The PDK used here is ASAP7 with modified .lib files: the timing, capacitance and power values were changed, while the .lef, .gds and wire RC files are unchanged. All results below are for the modified .lib, and differ from what the original PDK gives.

File: src/rtl/uart_tx_arbiter_if.sv
`default_nettype none
// ============================================================================
// Module   : uart_tx_arbiter_if
// Brief    : Requester and serializer signals shared by uart_tx_arbiter.
// Revision : 1.0 - initial release
// ============================================================================
interface uart_tx_arbiter_if #(
    parameter int NUM_REQ = 4
);
    logic [NUM_REQ-1:0]   i_req;
    logic [8*NUM_REQ-1:0] i_data;
    logic [NUM_REQ-1:0]   i_last;
    logic [NUM_REQ-1:0]   o_ack;
    logic [NUM_REQ-1:0]   o_grant;
    logic [7:0]           o_tx_data;
    logic                 o_tx_start;
    logic                 i_tx_busy;
    logic                 o_busy;

    modport master (
        input  i_req, i_data, i_last, i_tx_busy,
        output o_ack, o_grant, o_tx_data, o_tx_start, o_busy
    );

    modport slave (
        output i_req, i_data, i_last, i_tx_busy,
        input  o_ack, o_grant, o_tx_data, o_tx_start, o_busy
    );
endinterface
`default_nettype wire

File: src/rtl/uart_tx_arbiter.sv
`default_nettype none
// ============================================================================
// Module   : uart_tx_arbiter
// Brief    : Packet-level round-robin arbiter sharing one UART transmitter.
// Revision : 1.0 - initial release
// ============================================================================
module uart_tx_arbiter #(
    parameter int NUM_REQ      = 4,
    parameter int BUSY_TIMEOUT = 64
) (
    input  wire logic          i_clk,
    input  wire logic          i_reset,
    uart_tx_arbiter_if.master  bus
);
    localparam int c_PTR_W = $clog2(NUM_REQ);
    localparam int c_CNT_W = (BUSY_TIMEOUT > 1) ? $clog2(BUSY_TIMEOUT) : 1;
    localparam logic [c_CNT_W-1:0] c_CNT_MAX = c_CNT_W'(BUSY_TIMEOUT - 1);
    localparam logic [c_PTR_W-1:0] c_PTR_RST = c_PTR_W'(NUM_REQ - 1);
    localparam logic [NUM_REQ-1:0] c_ONE     = NUM_REQ'(1);

    typedef enum logic [1:0] {
        S_IDLE      = 2'd0,
        S_SEND      = 2'd1,
        S_WAIT_BUSY = 2'd2,
        S_WAIT_DONE = 2'd3
    } state_t;

    state_t               r_state;
    logic [NUM_REQ-1:0]   r_grant;
    logic [NUM_REQ-1:0]   r_ack;
    logic [c_PTR_W-1:0]   r_owner;
    logic [c_PTR_W-1:0]   r_last_grant;
    logic [7:0]           r_tx_data;
    logic                 r_start;
    logic                 r_last_byte;
    logic [c_CNT_W-1:0]   r_cnt;

    logic                 w_any;
    logic [c_PTR_W-1:0]   w_win;
    logic [c_PTR_W-1:0]   w_idx;

    // Walk the search order backwards so the candidate closest to the pointer is assigned last and wins.
    always_comb begin
        w_any = 1'b0;
        w_win = r_last_grant;
        w_idx = r_last_grant;
        for (int i = NUM_REQ; i >= 1; i--) begin
            w_idx = c_PTR_W'((int'(r_last_grant) + i) % NUM_REQ);
            if (bus.i_req[w_idx]) begin
                w_any = 1'b1;
                w_win = w_idx;
            end
        end
    end

    always_ff @(posedge i_clk or posedge i_reset) begin
        if (i_reset) begin
            r_state      <= S_IDLE;
            r_grant      <= '0;
            r_ack        <= '0;
            r_owner      <= '0;
            r_last_grant <= c_PTR_RST;
            r_tx_data    <= 8'h00;
            r_start      <= 1'b0;
            r_last_byte  <= 1'b0;
            r_cnt        <= '0;
        end else begin
            r_ack   <= '0;
            r_start <= 1'b0;
            case (r_state)
                S_IDLE: begin
                    if (w_any) begin
                        r_owner <= w_win;
                        r_grant <= c_ONE << w_win;
                        r_state <= S_SEND;
                    end
                end
                S_SEND: begin
                    if (!bus.i_req[r_owner]) begin
                        r_grant      <= '0;
                        r_last_grant <= r_owner;
                        r_state      <= S_IDLE;
                    end else if (!bus.i_tx_busy) begin
                        r_tx_data   <= bus.i_data[{r_owner, 3'b000} +: 8];
                        r_start     <= 1'b1;
                        r_ack       <= r_grant;
                        r_last_byte <= bus.i_last[r_owner];
                        r_cnt       <= '0;
                        r_state     <= S_WAIT_BUSY;
                    end
                end
                S_WAIT_BUSY: begin
                    // Exiting at the maximum keeps the counter from ever wrapping.
                    if (bus.i_tx_busy || (r_cnt == c_CNT_MAX)) begin
                        r_state <= S_WAIT_DONE;
                    end else begin
                        r_cnt <= r_cnt + 1'b1;
                    end
                end
                S_WAIT_DONE: begin
                    if (!bus.i_tx_busy) begin
                        if (r_last_byte) begin
                            r_grant      <= '0;
                            r_last_grant <= r_owner;
                            r_state      <= S_IDLE;
                        end else begin
                            r_state <= S_SEND;
                        end
                    end
                end
                default: r_state <= S_IDLE;
            endcase
        end
    end

    assign bus.o_ack      = r_ack;
    assign bus.o_grant    = r_grant;
    assign bus.o_tx_data  = r_tx_data;
    assign bus.o_tx_start = r_start;
    assign bus.o_busy     = (r_state != S_IDLE);

endmodule
`default_nettype wire

File: src/flat_wrapper.sv
// flat-port wrapper written by rule: the top's interface ports become plain ports
module uart_tx_arbiter_flat 
#(
    parameter int NUM_REQ      = 4,
    parameter int BUSY_TIMEOUT = 64
)
  (i_clk, i_reset, bus_i_req, bus_i_data, bus_i_last, bus_i_tx_busy, bus_o_ack, bus_o_grant, bus_o_tx_data, bus_o_tx_start, bus_o_busy);
  uart_tx_arbiter_if #(.NUM_REQ(NUM_REQ)) bus_i ();
  input  wire logic i_clk;
  input  wire logic i_reset;
  input wire logic [$bits(bus_i.i_req)-1:0] bus_i_req;
  input wire logic [$bits(bus_i.i_data)-1:0] bus_i_data;
  input wire logic [$bits(bus_i.i_last)-1:0] bus_i_last;
  input wire logic [$bits(bus_i.i_tx_busy)-1:0] bus_i_tx_busy;
  output wire logic [$bits(bus_i.o_ack)-1:0] bus_o_ack;
  output wire logic [$bits(bus_i.o_grant)-1:0] bus_o_grant;
  output wire logic [$bits(bus_i.o_tx_data)-1:0] bus_o_tx_data;
  output wire logic [$bits(bus_i.o_tx_start)-1:0] bus_o_tx_start;
  output wire logic [$bits(bus_i.o_busy)-1:0] bus_o_busy;
  assign bus_i.i_req = bus_i_req;
  assign bus_i.i_data = bus_i_data;
  assign bus_i.i_last = bus_i_last;
  assign bus_i.i_tx_busy = bus_i_tx_busy;
  assign bus_o_ack = bus_i.o_ack;
  assign bus_o_grant = bus_i.o_grant;
  assign bus_o_tx_data = bus_i.o_tx_data;
  assign bus_o_tx_start = bus_i.o_tx_start;
  assign bus_o_busy = bus_i.o_busy;
  uart_tx_arbiter #(.NUM_REQ(NUM_REQ), .BUSY_TIMEOUT(BUSY_TIMEOUT)) u_core (.i_clk(i_clk), .i_reset(i_reset), .bus(bus_i));
endmodule
File: config.mk
export PLATFORM = asap7
export DESIGN_NAME = uart_tx_arbiter_flat
export DESIGN_NICKNAME = d
export VERILOG_FILES = /design/src/rtl/uart_tx_arbiter_if.sv /design/src/rtl/uart_tx_arbiter.sv /design/src/flat_wrapper.sv
export SDC_FILE = /design/constraint.sdc
export NUM_CORES = 1
export LEC_CHECK = 0
export BUFFER_PORTS_ARGS = -buffer_cell BUFx4_ASAP7_75t_R
export CORE_ASPECT_RATIO = 2
export CORE_MARGIN = 2
export CORE_UTILIZATION = 48
export CORNER = WC
export CTS_CLUSTER_DIAMETER = 20
export DETAILED_ROUTE_END_ITERATION = 12
export PLACE_DENSITY_LB_ADDON = 0.1
export SYNTH_ARGS = -nofsm -noshare
export SYNTH_HDL_FRONTEND = slang
export SYNTH_SLANG_ARGS = --single-unit
export WC_NLDM_LIB_FILES = /design/modified/asap7sc7p5t_AO_RVT_SS_nldm_211120.lib /design/modified/asap7sc7p5t_INVBUF_RVT_SS_nldm_220122.lib /design/modified/asap7sc7p5t_OA_RVT_SS_nldm_211120.lib /design/modified/asap7sc7p5t_SIMPLE_RVT_SS_nldm_211120.lib /design/modified/asap7sc7p5t_SEQ_RVT_SS_nldm_220123.lib
File: constraint.sdc
# times in ps, capacitances in fF
create_clock -name i_clk -period 273 [get_ports i_clk]
set_clock_uncertainty 5 [all_clocks]
set_input_delay 27.3 -clock i_clk [delete_from_list [all_inputs] [get_ports i_clk]]
set_output_delay 27.3 -clock i_clk [all_outputs]
set_load 1 [all_outputs]
File: asap7_excerpts/config.mk
# Some lines of asap7/config.mk
# A value set with ?= is a default, which the design's own settings replace.
export DONT_USE_CELLS          = *x1p*_ASAP7* *xp*_ASAP7*
export DONT_USE_CELLS          += SDF* ICG*
export IO_PLACER_H             ?= M4
export IO_PLACER_V             ?= M5
export PLACE_DENSITY ?= 0.60
export MIN_ROUTING_LAYER       ?= M2
export MIN_CLK_ROUTING_LAYER   ?= M4
export MAX_ROUTING_LAYER       ?= M7
File: asap7_excerpts/tech.lef
# Some lines of asap7/lef/asap7_tech_1x_201209.lef
LAYER M1
  TYPE ROUTING ;
  DIRECTION VERTICAL ;
  PITCH 0.036 ;
  WIDTH 0.018 ;
END M1
LAYER M2
  TYPE ROUTING ;
  DIRECTION HORIZONTAL ;
  WIDTH 0.018 ;
  PITCH 0.045 0.036 ;
END M2
LAYER M3
  TYPE ROUTING ;
  DIRECTION VERTICAL ;
  PITCH 0.036 ;
  WIDTH 0.018 ;
END M3
LAYER M4
  TYPE ROUTING ;
  DIRECTION HORIZONTAL ;
  PITCH 0.048 ;
  WIDTH 0.024 ;
END M4
LAYER M5
  TYPE ROUTING ;
  DIRECTION VERTICAL ;
  PITCH 0.048 ;
  WIDTH 0.024 ;
END M5
LAYER M6
  TYPE ROUTING ;
  DIRECTION HORIZONTAL ;
  PITCH 0.064 ;
  WIDTH 0.032 ;
END M6
LAYER M7
  TYPE ROUTING ;
  DIRECTION VERTICAL ;
  PITCH 0.064 ;
  WIDTH 0.032 ;
  TYPE ROUTING ;
  DIRECTION VERTICAL ;
END M7
# Some lines of asap7/lef/asap7sc7p5t_28_R_1x_220121a.lef
SITE asap7sc7p5t
  CLASS CORE ;
  SIZE 0.054 BY 0.270 ;
END asap7sc7p5t
File: asap7_excerpts/setRC.tcl
# Some lines of asap7/setRC.tcl
# Resistance in kohm and capacitance in fF, per um of wire. Final timing uses extracted values instead.
set_layer_rc -layer M2 -resistance 4.62311E-02 -capacitance 1.84542E-01
set_layer_rc -layer M3 -resistance 3.63251E-02 -capacitance 1.53955E-01
set_layer_rc -layer M4 -resistance 2.03083E-02 -capacitance 1.89434E-01
set_layer_rc -layer M5 -resistance 1.93005E-02 -capacitance 1.71593E-01
set_layer_rc -layer M6 -resistance 1.18619E-02 -capacitance 1.76146E-01
set_layer_rc -layer M7 -resistance 1.25311E-02 -capacitance 1.47030E-01
set_wire_rc -signal -resistance 3.23151E-02 -capacitance 1.73323E-01
set_wire_rc -clock -resistance 5.13971E-02 -capacitance 1.44549E-01
File: asap7_excerpts/modified/cells.lib
/* Modified .lib (not the original ASAP7 values) */
/* Excerpt of the modified library that the flow read. Cells: for some kinds of gate, the type with
   the most total area after synthesis of the first run. Some cells of the worst setup path after
   synthesis of the first run are included. Some of that path's arcs have their delay table, with
   only the index points near the path's slews and loads. Of an arc's conditions, only those that
   set its delay on the path are kept. Further tables are examples, with their first few index
   points only. All files have the units and conditions of the first. Everything else is left out.
   */
/* /design/modified/asap7sc7p5t_AO_RVT_SS_nldm_211120.lib (modified) */
library (asap7sc7p5t_AO_RVT_SS_nldm_211120) {
  delay_model : table_lookup;
  capacitive_load_unit (1,ff);
  leakage_power_unit : "1pW";
  time_unit : "1ps";
  voltage_unit : "1V";
  nom_voltage : 0.63;
  lu_table_template (delay_template_7x7_x1) {
    variable_1 : input_net_transition;
    variable_2 : total_output_net_capacitance;
  }
  cell (AO21x1_ASAP7_75t_R) {
    area : 0.08748;
    leakage_power () {
      value : 2201.89;
    }
    pin (Y) {
      direction : output;
      function : "(A1 * A2) + (B)";
    }
    pin (A1) {
      direction : input;
      capacitance : 0.622552;
    }
    pin (A2) {
      direction : input;
      capacitance : 0.639185;
    }
    pin (B) {
      direction : input;
      capacitance : 0.640261;
    }
  }
  cell (AO221x1_ASAP7_75t_R) {
    area : 0.1458;
    pin (Y) {
      direction : output;
      function : "(A1 * A2) + (B1 * B2) + (C)";
      timing () {
        related_pin : "B2";
        timing_sense : positive_unate;
        timing_type : combinational;
        when : "(A1 * !A2 * B1 * !C)";
        cell_fall (delay_template_7x7_x1) {
          index_1 ("10, 20, 40");
          index_2 ("1.44, 2.88");
          values ( \
            "30.2433, 35.84", \
            "31.6728, 37.2918", \
            "35.1341, 40.7935" \
          );
        }
      }
      timing () {
        related_pin : "C";
        timing_sense : positive_unate;
        timing_type : combinational;
        when : "(A1 * !A2 * B1 * !B2)";
        cell_fall (delay_template_7x7_x1) {
          index_1 ("10, 20");
          index_2 ("0.72, 1.44");
          values ( \
            "28.3613, 31.803", \
            "29.7276, 33.1681" \
          );
        }
      }
    }
    pin (A1) {
      direction : input;
      capacitance : 0.528958;
    }
    pin (A2) {
      direction : input;
      capacitance : 0.489648;
    }
    pin (B1) {
      direction : input;
      capacitance : 0.585224;
    }
    pin (B2) {
      direction : input;
      capacitance : 0.545784;
    }
    pin (C) {
      direction : input;
      capacitance : 0.541953;
    }
  }
}
/* /design/modified/asap7sc7p5t_INVBUF_RVT_SS_nldm_220122.lib (modified) */
library (asap7sc7p5t_INVBUF_RVT_SS_nldm_211120) {
  lu_table_template (delay_template_7x7_x1) {
    variable_1 : input_net_transition;
    variable_2 : total_output_net_capacitance;
  }
  cell (BUFx2_ASAP7_75t_R) {
    area : 0.0729;
    leakage_power () {
      value : 3715.22;
    }
    pin (Y) {
      direction : output;
      function : "A";
      timing () {
        related_pin : "A";
        timing_sense : positive_unate;
        timing_type : combinational;
        cell_rise (delay_template_7x7_x1) {
          index_1 ("5, 10, 20");
          index_2 ("1.44, 2.88");
          values ( \
            "16.5968, 20.1993", \
            "17.8869, 21.5054", \
            "20.33, 23.9159" \
          );
        }
      }
    }
    pin (A) {
      direction : input;
      capacitance : 0.64832;
    }
  }
  cell (INVx1_ASAP7_75t_R) {
    area : 0.04374;
    leakage_power () {
      value : 1159.74;
    }
    pin (Y) {
      direction : output;
      function : "!A";
      timing () {
        related_pin : "A";
        timing_sense : negative_unate;
        timing_type : combinational;
        cell_rise (delay_template_7x7_x1) {
          index_1 ("5, 10");
          index_2 ("0.72, 1.44, 2.88");
          values ( \
            "6.45842, 9.50515, 15.5212", \
            "7.60858, 10.6763, 16.6992" \
          );
        }
      }
    }
    pin (A) {
      direction : input;
      capacitance : 0.613492;
    }
  }
}
/* /design/modified/asap7sc7p5t_OA_RVT_SS_nldm_211120.lib (modified) */
library (asap7sc7p5t_OA_RVT_SS_nldm_211120) {
  lu_table_template (delay_template_7x7_x1) {
    variable_1 : input_net_transition;
    variable_2 : total_output_net_capacitance;
  }
  power_lut_template (power_template_7x7_x1) {
    variable_1 : input_transition_time;
    variable_2 : total_output_net_capacitance;
  }
  cell (OA211x2_ASAP7_75t_R) {
    area : 0.11664;
    leakage_power () {
      value : 3142.61;
    }
    pin (Y) {
      direction : output;
      function : "(A1 * B * C) + (A2 * B * C)";
      internal_power () {
        related_pin : "C";
        when : "(!A1 * A2 * B)";
        rise_power (power_template_7x7_x1) {
          index_1 ("5, 10, 20");
          index_2 ("1.44, 2.88");
          values ( \
            "0.0995008, 0.102108", \
            "0.0990329, 0.101648", \
            "0.0982091, 0.101032" \
          );
        }
      }
    }
    pin (A1) {
      direction : input;
      capacitance : 0.515871;
    }
    pin (A2) {
      direction : input;
      capacitance : 0.548799;
    }
    pin (B) {
      direction : input;
      capacitance : 0.416034;
    }
    pin (C) {
      direction : input;
      capacitance : 0.427678;
    }
  }
  cell (OA21x2_ASAP7_75t_R) {
    area : 0.10206;
    pin (Y) {
      direction : output;
      function : "(A1 * B) + (A2 * B)";
      timing () {
        related_pin : "A2";
        timing_sense : positive_unate;
        timing_type : combinational;
        cell_fall (delay_template_7x7_x1) {
          index_1 ("10, 20, 40");
          index_2 ("1.44, 2.88");
          values ( \
            "27.0083, 30.8201", \
            "28.978, 32.7934", \
            "33.4434, 37.2397" \
          );
        }
      }
    }
    pin (A1) {
      direction : input;
      capacitance : 0.584826;
    }
    pin (A2) {
      direction : input;
      capacitance : 0.618933;
    }
    pin (B) {
      direction : input;
      capacitance : 0.606033;
    }
  }
}
/* /design/modified/asap7sc7p5t_SIMPLE_RVT_SS_nldm_211120.lib (modified) */
library (asap7sc7p5t_SIMPLE_RVT_SS_nldm_211120) {
  lu_table_template (delay_template_7x7_x1) {
    variable_1 : input_net_transition;
    variable_2 : total_output_net_capacitance;
  }
  power_lut_template (power_template_7x7_x1) {
    variable_1 : input_transition_time;
    variable_2 : total_output_net_capacitance;
  }
  cell (AND2x2_ASAP7_75t_R) {
    area : 0.08748;
    leakage_power () {
      value : 3071.51;
    }
    pin (Y) {
      direction : output;
      function : "(A * B)";
      timing () {
        related_pin : "A";
        timing_sense : positive_unate;
        timing_type : combinational;
        cell_rise (delay_template_7x7_x1) {
          index_1 ("5, 10, 20");
          index_2 ("1.44, 2.88");
          values ( \
            "20.3988, 24.4889", \
            "21.4267, 25.5149", \
            "23.3151, 27.3905" \
          );
        }
      }
    }
    pin (A) {
      direction : input;
      capacitance : 0.50567;
    }
    pin (B) {
      direction : input;
      capacitance : 0.554138;
    }
  }
  cell (NAND2x1_ASAP7_75t_R) {
    area : 0.08748;
    leakage_power () {
      value : 1509.45;
    }
    pin (Y) {
      direction : output;
      function : "(!A) + (!B)";
      timing () {
        related_pin : "A";
        timing_sense : negative_unate;
        timing_type : combinational;
        cell_rise (delay_template_7x7_x1) {
          index_1 ("5, 10, 20");
          index_2 ("0.72, 1.44, 2.88");
          values ( \
            "8.15195, 10.7368, 15.7976", \
            "9.04738, 11.6544, 16.7363", \
            "10.974, 13.5652, 18.6472" \
          );
        }
      }
      internal_power () {
        related_pin : "B";
        rise_power (power_template_7x7_x1) {
          index_1 ("5, 10, 20");
          index_2 ("0.72, 1.44, 2.88");
          values ( \
            "0.0990938, 0.102193, 0.104448", \
            "0.095024, 0.098905, 0.101593", \
            "0.0918637, 0.0939571, 0.0978758" \
          );
        }
      }
    }
    pin (A) {
      direction : input;
      capacitance : 0.961895;
    }
    pin (B) {
      direction : input;
      capacitance : 0.961422;
    }
  }
  cell (NOR2x1_ASAP7_75t_R) {
    area : 0.08748;
    leakage_power () {
      value : 1568.93;
    }
    pin (Y) {
      direction : output;
      function : "(!A * !B)";
      timing () {
        related_pin : "A";
        timing_sense : negative_unate;
        timing_type : combinational;
        cell_rise (delay_template_7x7_x1) {
          index_1 ("5, 10");
          index_2 ("0.72, 1.44, 2.88");
          values ( \
            "8.08793, 10.785, 16.1202", \
            "9.03454, 11.7516, 17.1088" \
          );
        }
      }
    }
    pin (A) {
      direction : input;
      capacitance : 1.19406;
    }
    pin (B) {
      direction : input;
      capacitance : 1.21368;
    }
  }
  cell (OR3x1_ASAP7_75t_R) {
    area : 0.08748;
    leakage_power () {
      value : 1586.3;
    }
    pin (Y) {
      direction : output;
      function : "(A) + (B) + (C)";
    }
    pin (A) {
      direction : input;
      capacitance : 0.477786;
    }
    pin (B) {
      direction : input;
      capacitance : 0.444486;
    }
    pin (C) {
      direction : input;
      capacitance : 0.444939;
    }
  }
  cell (OR5x2_ASAP7_75t_R) {
    area : 0.13122;
    pin (Y) {
      direction : output;
      function : "(A) + (B) + (C) + (D) + (E)";
      timing () {
        related_pin : "A";
        timing_sense : positive_unate;
        timing_type : combinational;
        cell_fall (delay_template_7x7_x1) {
          index_1 ("40, 80, 160");
          index_2 ("1.44, 2.88");
          values ( \
            "52.657, 57.9501", \
            "58.9984, 64.1957", \
            "70.4931, 75.8602" \
          );
        }
      }
    }
    pin (A) {
      direction : input;
      capacitance : 0.419669;
    }
    pin (B) {
      direction : input;
      capacitance : 0.375904;
    }
    pin (C) {
      direction : input;
      capacitance : 0.374466;
    }
    pin (D) {
      direction : input;
      capacitance : 0.376506;
    }
    pin (E) {
      direction : input;
      capacitance : 0.409353;
    }
  }
  cell (TIEHIx1_ASAP7_75t_R) {
    area : 0.04374;
    leakage_power () {
      value : 2.4376;
    }
    pin (H) {
      direction : output;
      function : "1";
    }
  }
  cell (XNOR2x2_ASAP7_75t_R) {
    area : 0.16038;
    leakage_power () {
      value : 4395.15;
    }
    pin (Y) {
      direction : output;
      function : "(A * B) + (!A * !B)";
      timing () {
        related_pin : "A";
        timing_sense : positive_unate;
        timing_type : combinational;
        when : "B";
        cell_rise (delay_template_7x7_x1) {
          index_1 ("5, 10");
          index_2 ("1.44, 2.88, 5.76");
          values ( \
            "20.9468, 24.8126, 31.4919", \
            "21.8161, 25.6833, 32.3632" \
          );
        }
      }
    }
    pin (A) {
      direction : input;
      capacitance : 1.00143;
    }
    pin (B) {
      direction : input;
      capacitance : 0.953258;
    }
  }
}
/* /design/modified/asap7sc7p5t_SEQ_RVT_SS_nldm_220123.lib (modified) */
library (asap7sc7p5t_SEQ_RVT_SS_nldm_220123) {
  lu_table_template (delay_template_7x7) {
    variable_1 : input_net_transition;
    variable_2 : total_output_net_capacitance;
  }
  power_lut_template (passive_power_template_7x1) {
    variable_1 : input_transition_time;
  }
  cell (DFFASRHQNx1_ASAP7_75t_R) {
    area : 0.37908;
    leakage_power () {
      value : 9610.54;
    }
    pin (QN) {
      direction : output;
      function : "IQN";
      timing () {
        related_pin : "CLK";
        timing_sense : non_unate;
        timing_type : rising_edge;
        cell_fall (delay_template_7x7) {
          index_1 ("5, 10");
          index_2 ("2.88, 5.76, 11.52");
          values ( \
            "73.7647, 88.3552, 111.548", \
            "75.0825, 89.6631, 112.881" \
          );
        }
      }
    }
    pin (CLK) {
      direction : input;
      capacitance : 0.503419;
      internal_power () {
        when : "(!D * !RESETN * !SETN * !QN)";
        rise_power (passive_power_template_7x1) {
          index_1 ("5, 10, 20");
          values ( \
            "0.129483, 0.128525, 0.127006" \
          );
        }
      }
    }
    pin (D) {
      direction : input;
      capacitance : 0.612261;
    }
    pin (RESETN) {
      direction : input;
      capacitance : 0.816669;
    }
    pin (SETN) {
      direction : input;
      capacitance : 1.19064;
    }
    ff (IQN,IQNN) {
      clear : "!SETN";
      clocked_on : "CLK";
      next_state : "!D";
      preset : "!RESETN";
    }
  }
}
The following results are with the modified .lib, not the original.
* Yosys cells after proc, flatten, opt, wreduce, memory -nomap -nowiden *
Index checks and enable logic that the tools add are counted.

storage, ports and cells
  flip-flop bits (word level) = 30
  latch bits = 0
  memory bits (writable) = 0
  ROM bits = 0
  input bits = 43
  output and inout bits = 18
  word-level logic and storage cells = 93
  memories kept = 0

operators by class
  $add $sub $neg = 5
  multiply operators = 0
  div/mod/pow operators = 0
  $lt $le $gt $ge = 5
  eq/ne operators = 13
  shift-type cells = 2
  muxes and demuxes = 46
  bitwise logic cells = 1
  reductions and logical operators = 12

operators with widths
  cell                   count
  $shiftx A32 B6 Y8      1
  $mux W4                7
  $mux W2                12
  $mux W6                3
  $lt A2 B3 Y1 const B   5
  $mux W1                14
  $bmux W1 S2            6
  $pmux W4 S3            1
  $pmux W6 S2            1
  $reduce_and A4 Y1      3
  $ne A2 B1 Y1 const B   4
  $ne A2 B2 Y1 const B   4
  $pmux W2 S4            1
  $add A6 B1 Y6 const B  1
  $eq A6 B6 Y1 const B   1
  $reduce_bool A2 Y1     3
  $reduce_and A5 Y1      1
  $add A2 B1 Y2 const B  2
  $add A2 B2 Y2 const B  2
  $eq A2 B2 Y1 const B   2
  $pmux W2 S2            1
  $shl A1 B2 Y4 const A  1
  $ne A3 B3 Y1 const B   1
  $reduce_and A3 Y1      1
  other kinds (6)        6

* Depth between registers and ports, before layout *
Gate-level depths: netlist of the first run.

  depth after elaboration = 10
  gate-level depth with buffers = 8

* Worst setup path after synthesis of the first run *
Ideal clock, no wire load.

  kind = reg2reg
  from = register u_core.r_cnt[0]
  to = register u_core.r_state[0]
  setup time = 7.8 ps
  arrival time = 261.8 ps
  required time = 260.2 ps
  path slack = -1.6 ps
  cell stages (with the launch flop) = 6
  buffers on the path = 0
  period minus slack after synthesis = 274.6 ps
  cell sequence = DFFASRHQNx1 -> OR5x2 -> OA21x2 -> AO221x1 -> AO221x1 -> OA21x2

on the way
  cells in the longest elaborated chain, start to end = 4

RTL lines
  item                                line                    text
  start: declaration                  uart_tx_arbiter.sv:36   logic [c_CNT_W-1:0] r_cnt;
  start signal: assignment            uart_tx_arbiter.sv:97   r_cnt <= r_cnt + 1'b1;
  $eq A6 B6 Y1                        uart_tx_arbiter.sv:94   if (bus.i_tx_busy || (r_cnt == c_CNT_MAX)) begin
  $logic_or A1 B1 Y1                  uart_tx_arbiter.sv:94
  $ne A2 B1 Y1 (no source line)       n/a
  $reduce_and A4 Y1 (no source line)  n/a
  end signal: assignment              uart_tx_arbiter.sv:95   r_state <= S_WAIT_DONE;
  end signal: assignment              uart_tx_arbiter.sv:105  r_state <= S_IDLE;
  end signal: assignment              uart_tx_arbiter.sv:107  r_state <= S_SEND;
  end: declaration                    uart_tx_arbiter.sv:28   state_t r_state;

No other way between the ends.
A chain may end at the register's enable or synchronous reset.

* Worst setup path after layout of the first run *
  from = register u_core.r_owner[0]
  to = register u_core.r_cnt[0]

on the way
  cells in the longest elaborated chain, start to end = 4

RTL lines
  item                                line                   text
  start: declaration                  uart_tx_arbiter.sv:31  logic [c_PTR_W-1:0] r_owner;
  start signal: assignment            uart_tx_arbiter.sv:73  r_owner <= w_win;
  $bmux W1 S2                         uart_tx_arbiter.sv:79  if (!bus.i_req[r_owner]) begin
  $mux W1 (not written as such)       uart_tx_arbiter.sv:79
  $ne A2 B1 Y1 (no source line)       n/a
  $reduce_and A4 Y1 (no source line)  n/a

No other way between the ends. The select of a mux whose other input is x is not followed.

* Cells and area after synthesis of the first run, for the excerpt's cell types *
instances and area
  cell type                      count  area (µm²)
  DFFASRHQNx1                    30     11.372
  NAND2x1                        27     2.362
  OA211x2                        19     2.216
  INVx1                          47     2.056
  OR3x1                          15     1.312
  AO21x1                         14     1.225
  OA21x2                         10     1.021
  AND2x2                         8      0.700
  NOR2x1                         8      0.700
  BUFx2                          7      0.510
  XNOR2x2                        2      0.321
  AO221x1                        2      0.292
  OR5x2                          1      0.131
  TIEHIx1                        1      0.044
  types not in the excerpt (14)  41     4.622
  total                          232    28.883

* Slew, load and delay along the worst setup path after synthesis of the first run *
Ideal clock, no wire load.

launch
  kind = reg2reg
  clock arrival at the launching flip-flop = 0.0 ps

arc by arc
  cell type    pins       edges         input transition (ps)  fanout  load capacitance (fF)  arc delay (ps)  output arrival (ps)
  DFFASRHQNx1  CLK -> QN  rise -> fall  0.0                    7       4.95                   82.9            82.9
  OR5x2        A -> Y     fall -> fall  56.4                   3       2.71                   59.9            142.8
  OA21x2       A2 -> Y    fall -> fall  26.2                   4       2.65                   33.6            176.4
  AO221x1      B2 -> Y    fall -> fall  17.3                   2       1.50                   31.5            207.9
  AO221x1      C -> Y     fall -> fall  16.8                   1       0.62                   28.8            236.7
  OA21x2       A2 -> Y    fall -> fall  11.3                   1       0.61                   25.1            261.8

end of the path
  arrival time = 261.8 ps
  required time = 260.2 ps
  path slack = -1.6 ps

The following results are with the modified .lib, not the original.
==> results of run 1 <==
cell families (layout without fill, tap and decap cells):
group,after synthesis,in the layout
AND/OR/NAND/NOR,72,72
buffers and inverters,58,138
XOR/XNOR,2,2
AO/OA/AOI/OAI,69,69
other,1,30
flip-flops,30,30
power by group through the flow:
| stage | combinational [uW] | clock, uW | sequential, uW |
|---|---|---|---|
| floorplan | 255 | 0 | 132 |
| global placement | 334 | 0 | 130 |
| detailed placement | 338 | 0 | 131 |
| CTS | 339 | 72.3 | 130 |
| global route | 364 | 76.1 | 130 |
| finish | 343 | 71.6 | 126 |
layer usage:
metal / wire length [um] / share of wire (%) / vias to the layer above / global-route usage (%)
M7: 0 / 0 / - / 0
M6: 0 / 0 / 0 / 0
M5: 40 / 6.2 / 0 / 2.57
M4: 58 / 8.9 / 42 / 2.59
M3: 353 / 54 / 132 / 12.5
M2: 196 / 30 / 1251 / 10.1
M1: - / - / 954 / -
state kept, by name (all words and copies together), names as in the netlist:
| signal | cells |
|---|---|
| u_core.bus.o_tx_data | 8 |
| u_core.r_cnt | 6 |
| u_core.bus.o_ack | 4 |
| u_core.bus.o_grant | 4 |
| u_core.r_last_grant | 2 |
| u_core.r_owner | 2 |
| u_core.r_state | 2 |
| u_core.bus.o_tx_start | 1 |
| u_core.r_last_byte | 1 |
cells in the mapped netlist:
| cell | n | area share, % |
|---|---|---|
| OAI22x1 | 1 | 0.50 |
| AND4x1 | 2 | 0.71 |
| NOR2x1 | 8 | 2.4 |
| OR5x2 | 1 | 0.45 |
| TIEHIx1 | 1 | 0.15 |
| AOI21x1 | 4 | 1.6 |
| AO221x1 | 2 | 1.0 |
| INVx2 | 1 | 0.20 |
| BUFx5 | 2 | 0.81 |
| INVx1 | 47 | 7.1 |
| AO21x1 | 14 | 4.2 |
| DFFASRHQNx1 | 30 | 39 |
| BUFx3 | 1 | 0.30 |
| AO22x1 | 1 | 0.45 |
| OA211x2 | 19 | 7.7 |
| AND3x1 | 6 | 1.8 |
| AOI211x1 | 1 | 0.61 |
| NAND2x1 | 27 | 8.2 |
| OR3x1 | 15 | 4.5 |
| BUFx2 | 7 | 1.8 |
| OA21x2 | 10 | 3.5 |
| OR2x2 | 2 | 0.61 |
| OAI21x1 | 14 | 5.7 |
| AND4x2 | 1 | 0.40 |
| AOI22x1 | 3 | 1.5 |
| OR4x2 | 2 | 0.81 |
| XNOR2x2 | 2 | 1.1 |
| AND2x2 | 8 | 2.4 |
critical path, cell delays in order, from the launching register on:
cell	delay, ps
DFFASRHQNx1	76
AND2x2	29
AO21x1	28
AOI22x1	24
BUFx2	34
AND3x1	29
AO21x1	14
what timing repair did:
action                     CTS  global route
setup endpoints to repair    0             3
setup buffers                0             2
hold endpoints to repair     5             0
resized for setup            0             1
hold buffers                 2             0
final timing paths:
| check | startpoint | end | slack, ps |
|---|---|---|---|
| max in group asynchronous | i_reset | u_core.bus.o_grant[1] | 158 |
| min reg2reg | u_core.bus.o_grant[3] | u_core.bus.o_ack[3] | 52 |
| max reg2reg | u_core.r_owner[0] | u_core.r_cnt[0] | 11 |
| max | u_core.r_owner[0] | u_core.r_cnt[0] | 11 |
| min | i_reset | u_core.bus.o_tx_data[4] | 13 |
| min in group i_clk | bus_i_tx_busy | u_core.r_cnt[4] | 15 |
area by class of cell:
type / count / area (um^2)
flip-flops and latches: 30 / 11.4
clock inverters: 1 / 0.0437
inverters: 48 / 2.11
clock buffers: 7 / 0.889
multi-input cells: 143 / 14.5
tie cells: 30 / 1.31
fillers: 349 / 17.9
repair buffers: 82 / 7.80
well taps: 80 / 2.33
metrics by stage:
stage	instance area [um^2]	cells	util [%]
finish	40.4	421	69.3
floorplan	30.2	261	-
CTS	40.2	419	68.9
detailed placement	39.1	409	67.1
global placement	39.1	409	67.1
global route	40.4	421	69.3
==> impl_metrics.env, run 1 <==
export IMPL_die_w_um=9.49
export IMPL_layout_commonest_cell="BUFx4"
export IMPL_fmax_mhz=3820
export IMPL_area_growth_pct=39.8
export IMPL_avgSynthCellArea_um2=0.124
export IMPL_dieArea_um2=142
export IMPL_yosys_area_share_simple_pct=22.4
export IMPL_tightest_slew_ps=93.2
export IMPL_cp_arrival_ps=288
export IMPL_post_place_ws_ps=12.3
export IMPL_required_ps=299
export IMPL_critPathKind="flip-flop to flip-flop"
export IMPL_vias=2379
export IMPL_root_buffer="BUFx4"
export IMPL_p_comb_share_pct=63.4
export IMPL_finalCritPeriodShare_pct=96.0
export IMPL_synth_seq_area_share_pct=39.4
export IMPL_clockBufferDepth=2
export IMPL_synth_cell_types=28
export IMPL_cts_htree_levels=2
export IMPL_finalMaxSlewViolations=0
export IMPL_synthAdderAreaFrac_pct=0
export IMPL_grt_max_degree=38
export IMPL_wirelength_um=650
export IMPL_hold_path_class="input pin to asynchronous set/reset pin"
export IMPL_drive_gt1_share_pct=39.6
export IMPL_timing_max_cap_violations=0
export IMPL_setup_tns_final_ps=0
export IMPL_synth_warnings=1
export IMPL_grt_pass1_vias=2338
export IMPL_place_congestion=0.515
export IMPL_overflow=0
export IMPL_seqPwrFrac_pct=23.4
export IMPL_setup_slack_ps=11.0
export IMPL_fin_hold_ws_ps=12.6
export IMPL_report_power_total_uw=541
export IMPL_wl_per_cell_um=1.54
export IMPL_core_um2=58.3
export IMPL_rows=40
export IMPL_synth_xor_area_share_pct=1.11
export IMPL_netlist_instances=232
export IMPL_final_nets=383
export IMPL_finalCriticalPeriod_ps=262
export IMPL_p_per_area_mw_per_mm2=13400
export IMPL_grt_usage_pct=5.73
export IMPL_antenna_diode_count=0
export IMPL_numCtsBuffers=5
export IMPL_switchingPower_uw=270
export IMPL_peakVddDrop_mv=6.70
export IMPL_antenna_left=0
export IMPL_rsz0062_at_grt="no"
export IMPL_status="finished, final reports clean"
export IMPL_vias_per_cell=5.65
export IMPL_drc_errors=0
export IMPL_switching_share_pct=49.9
export IMPL_worstSetupStartpointType="flip-flop"
export IMPL_cp_max_fo=8
export IMPL_start_util_pct=49.5
export IMPL_finalSetupViolations=0
export IMPL_clkSlewWorstSetupHoldPaths_ps=22
export IMPL_io_buffers=60
export IMPL_synth_comb_area_leader="compound AO/OA/AOI/OAI gates"
export IMPL_r2r_cells=6
export IMPL_grt_pass1_wl_um=1070
export IMPL_die_y_um=15.0
export IMPL_hpwl_um=547
export IMPL_drt_first_iter_violations=43
export IMPL_dr_pass1_iters=2
export IMPL_clkLatencyLatePin_ps=52
export IMPL_p_clk_share_pct=13.2
export IMPL_synth_seq_cells=30
export IMPL_finalHoldViolCount=0
export IMPL_tritoncts="done"
export IMPL_synth_compound_area_share_pct=26.8
export IMPL_intPower_uw=270
export IMPL_synth_area_um2=28.9
export IMPL_pin_count=61
export IMPL_cts_sinks=30
export IMPL_layout_common_cells="BUFx4 (66), INVx1 (48), DFFASRHQNx1 (30), TIEHIx1 (30), NAND2x1 (27)"
export IMPL_leakagePower_uw=0.749
export IMPL_relSlewSlack_pct=70.9
export IMPL_end_kind="flip-flop"
Note: power is estimated with default switching activity, not from simulation.
==> run 2, diff against run 1 <==
Settings changed: CELL_PAD_IN_SITES_DETAIL_PLACEMENT set to 1, CELL_PAD_IN_SITES_GLOBAL_PLACEMENT set to 1, CORE_UTILIZATION 48 to 37.
Clock period 273 ps to 240 ps, I/O delays scaled along.
The following results are with the modified .lib, not the original.
==> run 2 against run 1 <==
  * The run now ends with negative setup slack unresolved
  * Sequential share of layout area shrank 1.9 points
  * Critical path depth down 1
  * Setup slack got worse by 32 ps
  * Via count up 3.7%
  * Sequential power is 13% higher
  * Fmax is 0.43% higher
  * Combinational power is 33% higher
  * Non-clock buffer count grew 24
==> impl_metrics.env, run 2 (same netlist as run 1, synthesis figures left out) <==
export IMPL_drive_gt1_share_pct=45.6
export IMPL_r2r_cells=5
export IMPL_vias_per_cell=5.41
export IMPL_cp_max_fo=4
export IMPL_hpwl_um=649
export IMPL_cp_arrival_ps=304
export IMPL_grt_pass1_vias=2656
export IMPL_timing_max_cap_violations=0
export IMPL_die_y_um=16.5
export IMPL_p_per_area_mw_per_mm2=15700
export IMPL_leakagePower_uw=0.855
export IMPL_reg2reg_from="u_core.r_cnt[3]"
export IMPL_final_cells=456
export IMPL_clockBufferDepth=2
export IMPL_status="finished with violations"
export IMPL_fin_hold_ws_ps=13.7
export IMPL_critPathKind="flip-flop to flip-flop"
export IMPL_fill_cells=565
export IMPL_core_um2=74.8
export IMPL_rsz0062_at_grt="yes"
export IMPL_violations="negative setup slack"
export IMPL_layout_commonest_cell="BUFx4"
export IMPL_grt_pass1_wl_um=1260
export IMPL_wl_per_cell_um=1.70
export IMPL_start_util_pct=38.6
export IMPL_cts_sinks=30
export IMPL_pin_count=61
export IMPL_vias=2466
export IMPL_finalHoldViolCount=0
export IMPL_root_buffer="BUFx4"
export IMPL_cts_htree_levels=2
export IMPL_placed_cells=433
export IMPL_cpPeakStageDelay_ps=67
export IMPL_antenna_diode_count=0
export IMPL_drt_m2_wl_um=207
export IMPL_end_kind="flip-flop"
export IMPL_area_growth_pct=50.1
export IMPL_peakVddDrop_mv=3.37
export IMPL_dieArea_um2=169
export IMPL_drc_errors=0
export IMPL_crit_slowest_cell="DFFASRHQNx1"
export IMPL_rows=45
export IMPL_tightest_slew_ps=103
export IMPL_overflow=0
export IMPL_clkSlewWorstSetupHoldPaths_ps=21
export IMPL_r2r_end="u_core.r_state[0]"
export IMPL_relSlewSlack_pct=67.9
export IMPL_finalMaxSlewViolations=0
export IMPL_numCtsBuffers=5
export IMPL_hold_path_class="input pin to asynchronous set/reset pin"
export IMPL_finalSetupViolations=23
export IMPL_setup_slack_ps=-20.9
export IMPL_crit_chain="OR5x2 > OA21x2 > AO221x1 > AO221x1 > OA21x2"
export IMPL_tritoncts="done"
export IMPL_final_nets=408
export IMPL_finalCriticalPeriod_ps=261
export IMPL_setup_tns_final_ps=-281
export IMPL_layout_common_cells="BUFx4 (64), INVx1 (46), DFFASRHQNx1 (30), TIEHIx1 (30), BUFx2 (27)"
export IMPL_clkLatencyLatePin_ps=53
export IMPL_grt_usage_pct=5.97
export IMPL_wl_m3_um=440
export IMPL_dr_pass1_iters=3
export IMPL_m4_length_um=79
export IMPL_antenna_left=0
export IMPL_reg2reg_slack_ps=-21
export IMPL_finalCritPeriodShare_pct=109
export IMPL_fmax_mhz=3830
export IMPL_grt_max_degree=28
export IMPL_place_congestion=0.514
export IMPL_required_ps=283
export IMPL_drt_first_iter_violations=48
export IMPL_die_w_um=10.2
export IMPL_io_buffers=60
export IMPL_worstSetupStartpointType="flip-flop"
export IMPL_largest_register_ffs=8
export IMPL_wirelength_um=775
run 2: changes by cell type in the layout (fill, tap and decap cells not counted), sizes merged:
cell	previous run	this run
BUF	89	113
INV	49	50
run 2: repair_timing:
| action | CTS | global route |
|---|---|---|
| hold buffers | 1 | 0 |
| pin swaps | 15 | 9 |
| cloned | 2 | 0 |
| gates resized for setup | 19 | 8 |
| setup buffers | 9 | 3 |
| setup endpoints to repair | 25 | 28 |
| endpoints found under the hold margin | 6 | 0 |
run 2: critical path: cells and delay by family (launching register included):
kind            cells  cell delay, ps
compound gates      4             123
flops               1              67
simple gates        1              60
run 2: how the worst max path moves through the flow:
| stage | startpoint | to | slack [ps] | cells after the start |
|---|---|---|---|---|
| 3_5_place_dp | u_core.r_cnt[2] | u_core.r_state[0] | -26 | 5 |
| 4_1_cts | u_core.r_owner[0] | u_core.r_cnt[0] | -21 | 6 |
| 2_1_floorplan | u_core.r_cnt[0] | u_core.r_state[0] | -35 | 5 |
| 6_report | u_core.r_cnt[3] | u_core.r_state[0] | -21 | 5 |
| 3_3_place_gp | u_core.r_cnt[2] | u_core.r_state[0] | -22 | 5 |
| 5_1_grt | u_core.r_owner[0] | u_core.r_cnt[0] | -27 | 6 |
run 2: through the flow:
step                util [%]  instance area, um^2  total power (uW)  worst slack [ps]
detailed placement      54.4                 40.7               564             -26.0
global placement        54.4                 40.7               558             -22.0
CTS                     57.3                 42.9               675             -20.5
floorplan                  -                 30.4               445             -34.6
finish                  58.0                 43.4               680             -20.9
global route            58.0                 43.4               720             -27.1
run 2: layout make-up:
cell class                 instances  area (um^2)  area share [%]
timing repair inverter             1       0.0729           0.168
tie                               30         1.31            3.03
clock buffer                       7        0.889            2.05
sequential                        30         11.4            26.2
clock inverter                     1       0.0437           0.101
multi-input combinational        143         14.8            34.1
timing repair buffer             106         10.1            23.3
tap                               90         2.62            6.05
inverter                          48         2.17            5.01
run 2: layer usage:
metal | global-route usage (%) | share of wire, % | vias to the layer above
M1 | - | - | 1004
M2 | 8.50 | 27 | 1312
M3 | 14.2 | 57 | 119
M4 | 3.10 | 10 | 31
M5 | 2.93 | 6.2 | 0
M6 | 0 | 0 | 0
M7 | 0 | 0 | -
run 2: report_power, final:
| part | switching (uW) | leakage [uW] | total, uW | internal (uW) |
|---|---|---|---|---|
| Sequential | 35.7 | 0.158 | 142 | 106 |
| Clock | 44.1 | 0.0317 | 82.5 | 38.3 |
| Combinational | 255 | 0.665 | 455 | 200 |
| Total | 335 | 0.855 | 680 | 344 |
==> run 3, diff against run 2 <==
Settings changed: PLACE_DENSITY set to 0.82, PLACE_DENSITY_LB_ADDON 0.1 to not set.
The following results are with the modified .lib, not the original.
==> run 3 against run 2 <==
  * Largest power group unchanged
  * Clock power increased by 0.5%
  * Combinational power increased by 1%
  * Critical endpoint unchanged
  * The flow still finishes with violations (negative setup slack)
  * Largest cell class unchanged
  * Register-to-register slack about the same
==> impl_metrics.env, run 3 (same netlist as run 1, synthesis figures left out) <==
export IMPL_place_congestion=0.514
export IMPL_cp_arrival_ps=304
export IMPL_critPathKind="flip-flop to flip-flop"
export IMPL_timing_max_cap_violations=0
export IMPL_final_nets=407
export IMPL_clkSlewWorstSetupHoldPaths_ps=21
export IMPL_cts_sinks=30
export IMPL_drt_first_iter_violations=69
export IMPL_finalHoldViolCount=0
export IMPL_post_place_ws_ps=-22.9
export IMPL_wl_per_cell_um=1.72
export IMPL_grt_usage_pct=6.03
export IMPL_m4_length_um=57
export IMPL_largest_register_ffs=8
export IMPL_dr_pass1_iters=4
export IMPL_seqPwrFrac_pct=20.8
export IMPL_grt_max_degree=21
export IMPL_p_clk_share_pct=12.1
export IMPL_pin_count=61
export IMPL_r2r_cells=5
export IMPL_status="finished with violations"
export IMPL_drc_errors=0
export IMPL_wirelength_um=783
export IMPL_tightest_slew_ps=98.7
export IMPL_area_growth_pct=50.2
export IMPL_grt_pass1_wl_um=1260
export IMPL_reg2reg_from="u_core.r_cnt[3]"
export IMPL_switching_share_pct=49.2
export IMPL_grt_pass1_vias=2661
export IMPL_setup_slack_ps=-20.9
export IMPL_hold_path_class="input pin to asynchronous set/reset pin"
export IMPL_vias_per_cell=5.52
export IMPL_drt_m2_wl_um=202
export IMPL_vias=2511
export IMPL_final_cells=455
export IMPL_fill_cells=616
export IMPL_layout_common_cells="BUFx4 (64), INVx1 (47), DFFASRHQNx1 (30), TIEHIx1 (30), BUFx2 (26)"
export IMPL_fmax_mhz=3830
export IMPL_ff_latch_area_um2=11.4
export IMPL_antenna_left=0
export IMPL_finalMaxSlewViolations=0
export IMPL_finalCriticalPeriod_ps=261
export IMPL_r2r_end="u_core.r_state[0]"
export IMPL_fin_hold_ws_ps=10.8
export IMPL_multi_input_area_um2=14.9
export IMPL_rows=45
export IMPL_cts_htree_levels=2
export IMPL_p_comb_share_pct=67.1
export IMPL_core_um2=74.8
export IMPL_violations="negative setup slack"
export IMPL_finalSetupViolations=25
export IMPL_peakVddDrop_mv=3.72
export IMPL_layout_commonest_cell="BUFx4"
export IMPL_tritoncts="done"
export IMPL_rsz0062_at_grt="yes"
export IMPL_worstSetupStartpointType="flip-flop"
export IMPL_clockBufferDepth=2
export IMPL_cp_max_fo=4
export IMPL_leakagePower_uw=0.848
export IMPL_io_buffers=60
export IMPL_die_y_um=16.5
export IMPL_dieArea_um2=169
export IMPL_clkLatencyLatePin_ps=53
export IMPL_overflow=0
export IMPL_required_ps=283
export IMPL_placed_cells=439
export IMPL_finalCritPeriodShare_pct=109
export IMPL_switchingPower_uw=337
export IMPL_wl_m3_um=442
export IMPL_die_w_um=10.2
export IMPL_end_kind="flip-flop"
export IMPL_numCtsBuffers=5
export IMPL_intPower_uw=347
export IMPL_reg2reg_slack_ps=-21
export IMPL_relSlewSlack_pct=69.1
export IMPL_root_buffer="BUFx4"
export IMPL_start_util_pct=38.6
export IMPL_drive_gt1_share_pct=45.5
export IMPL_p_per_area_mw_per_mm2=15800
export IMPL_hpwl_um=665
export IMPL_antenna_diode_count=0
==> run 3: how the worst max path moves through the flow <==
| stage | start | to | slack [ps] | cells past startpoint |
|---|---|---|---|---|
| global placement | u_core.r_owner[0] | u_core.r_cnt[5] | -20 | 5 |
| floorplan | u_core.r_cnt[0] | u_core.r_state[0] | -35 | 5 |
| global route | u_core.r_owner[1] | u_core.bus.o_tx_data[6] | -24 | 6 |
| CTS | u_core.r_cnt[3] | u_core.r_state[0] | -18 | 5 |
| detailed placement | u_core.r_owner[0] | u_core.r_cnt[5] | -23 | 5 |
| finish | u_core.r_cnt[3] | u_core.r_state[0] | -21 | 5 |
==> run 3: routing by layer <==
layer	GRT usage, %	share of wire [%]	vias up
M7	0	0	-
M6	0	0	0
M5	4.28	10	0
M4	2.49	7.3	48
M3	13.9	56	98
M2	8.45	26	1363
M1	-	-	1002
==> run 3: power groups by stage <==
stage                     clock [uW]  sequential [uW]  combinational (uW)
after floorplan                    0              150                 295
after global placement             0              145                 422
after detailed placement           0              146                 428
after CTS                       83.6              143                 449
after global routing            87.2              146                 486
final                           82.9              143                 460
==> run 3: worst max-delay path: stages, from the launching register on <==
cell and delay (ps):
DFFASRHQNx1 68, OR5x2 59, OA21x2 36, AO221x1 33
AO221x1 29, OA21x2 25
==> run 3: final cells by class <==
cell class | count | area share, %
clock buffers | 7 | 2.05
clock inverters | 1 | 0.101
inverters | 48 | 4.94
multi-input cells | 143 | 34.4
flip-flops and latches | 30 | 26.2
well taps | 90 | 6.05
tie cells | 30 | 3.03
repair buffers | 106 | 23.2
==> run 3: stage by stage <==
step | cell area, um^2 | TNS (ps) | power [uW] | util, %
3_3_place_gp | 41.2 | -253 | 567 | 55.0
6_report | 43.4 | -312 | 685 | 58.0
4_1_cts | 42.9 | -356 | 676 | 57.3
2_1_floorplan | 30.4 | -236 | 445 | -
5_1_grt | 43.4 | -502 | 719 | 58.0
3_5_place_dp | 41.2 | -339 | 575 | 55.0
==> run 3: timing repair <==
action,in CTS,in global routing
endpoints found under the setup margin,25,27
gates resized for setup,15,9
hold endpoints to repair,4,0
setup buffers,6,2
hold buffers,1,0
pin swaps,15,5
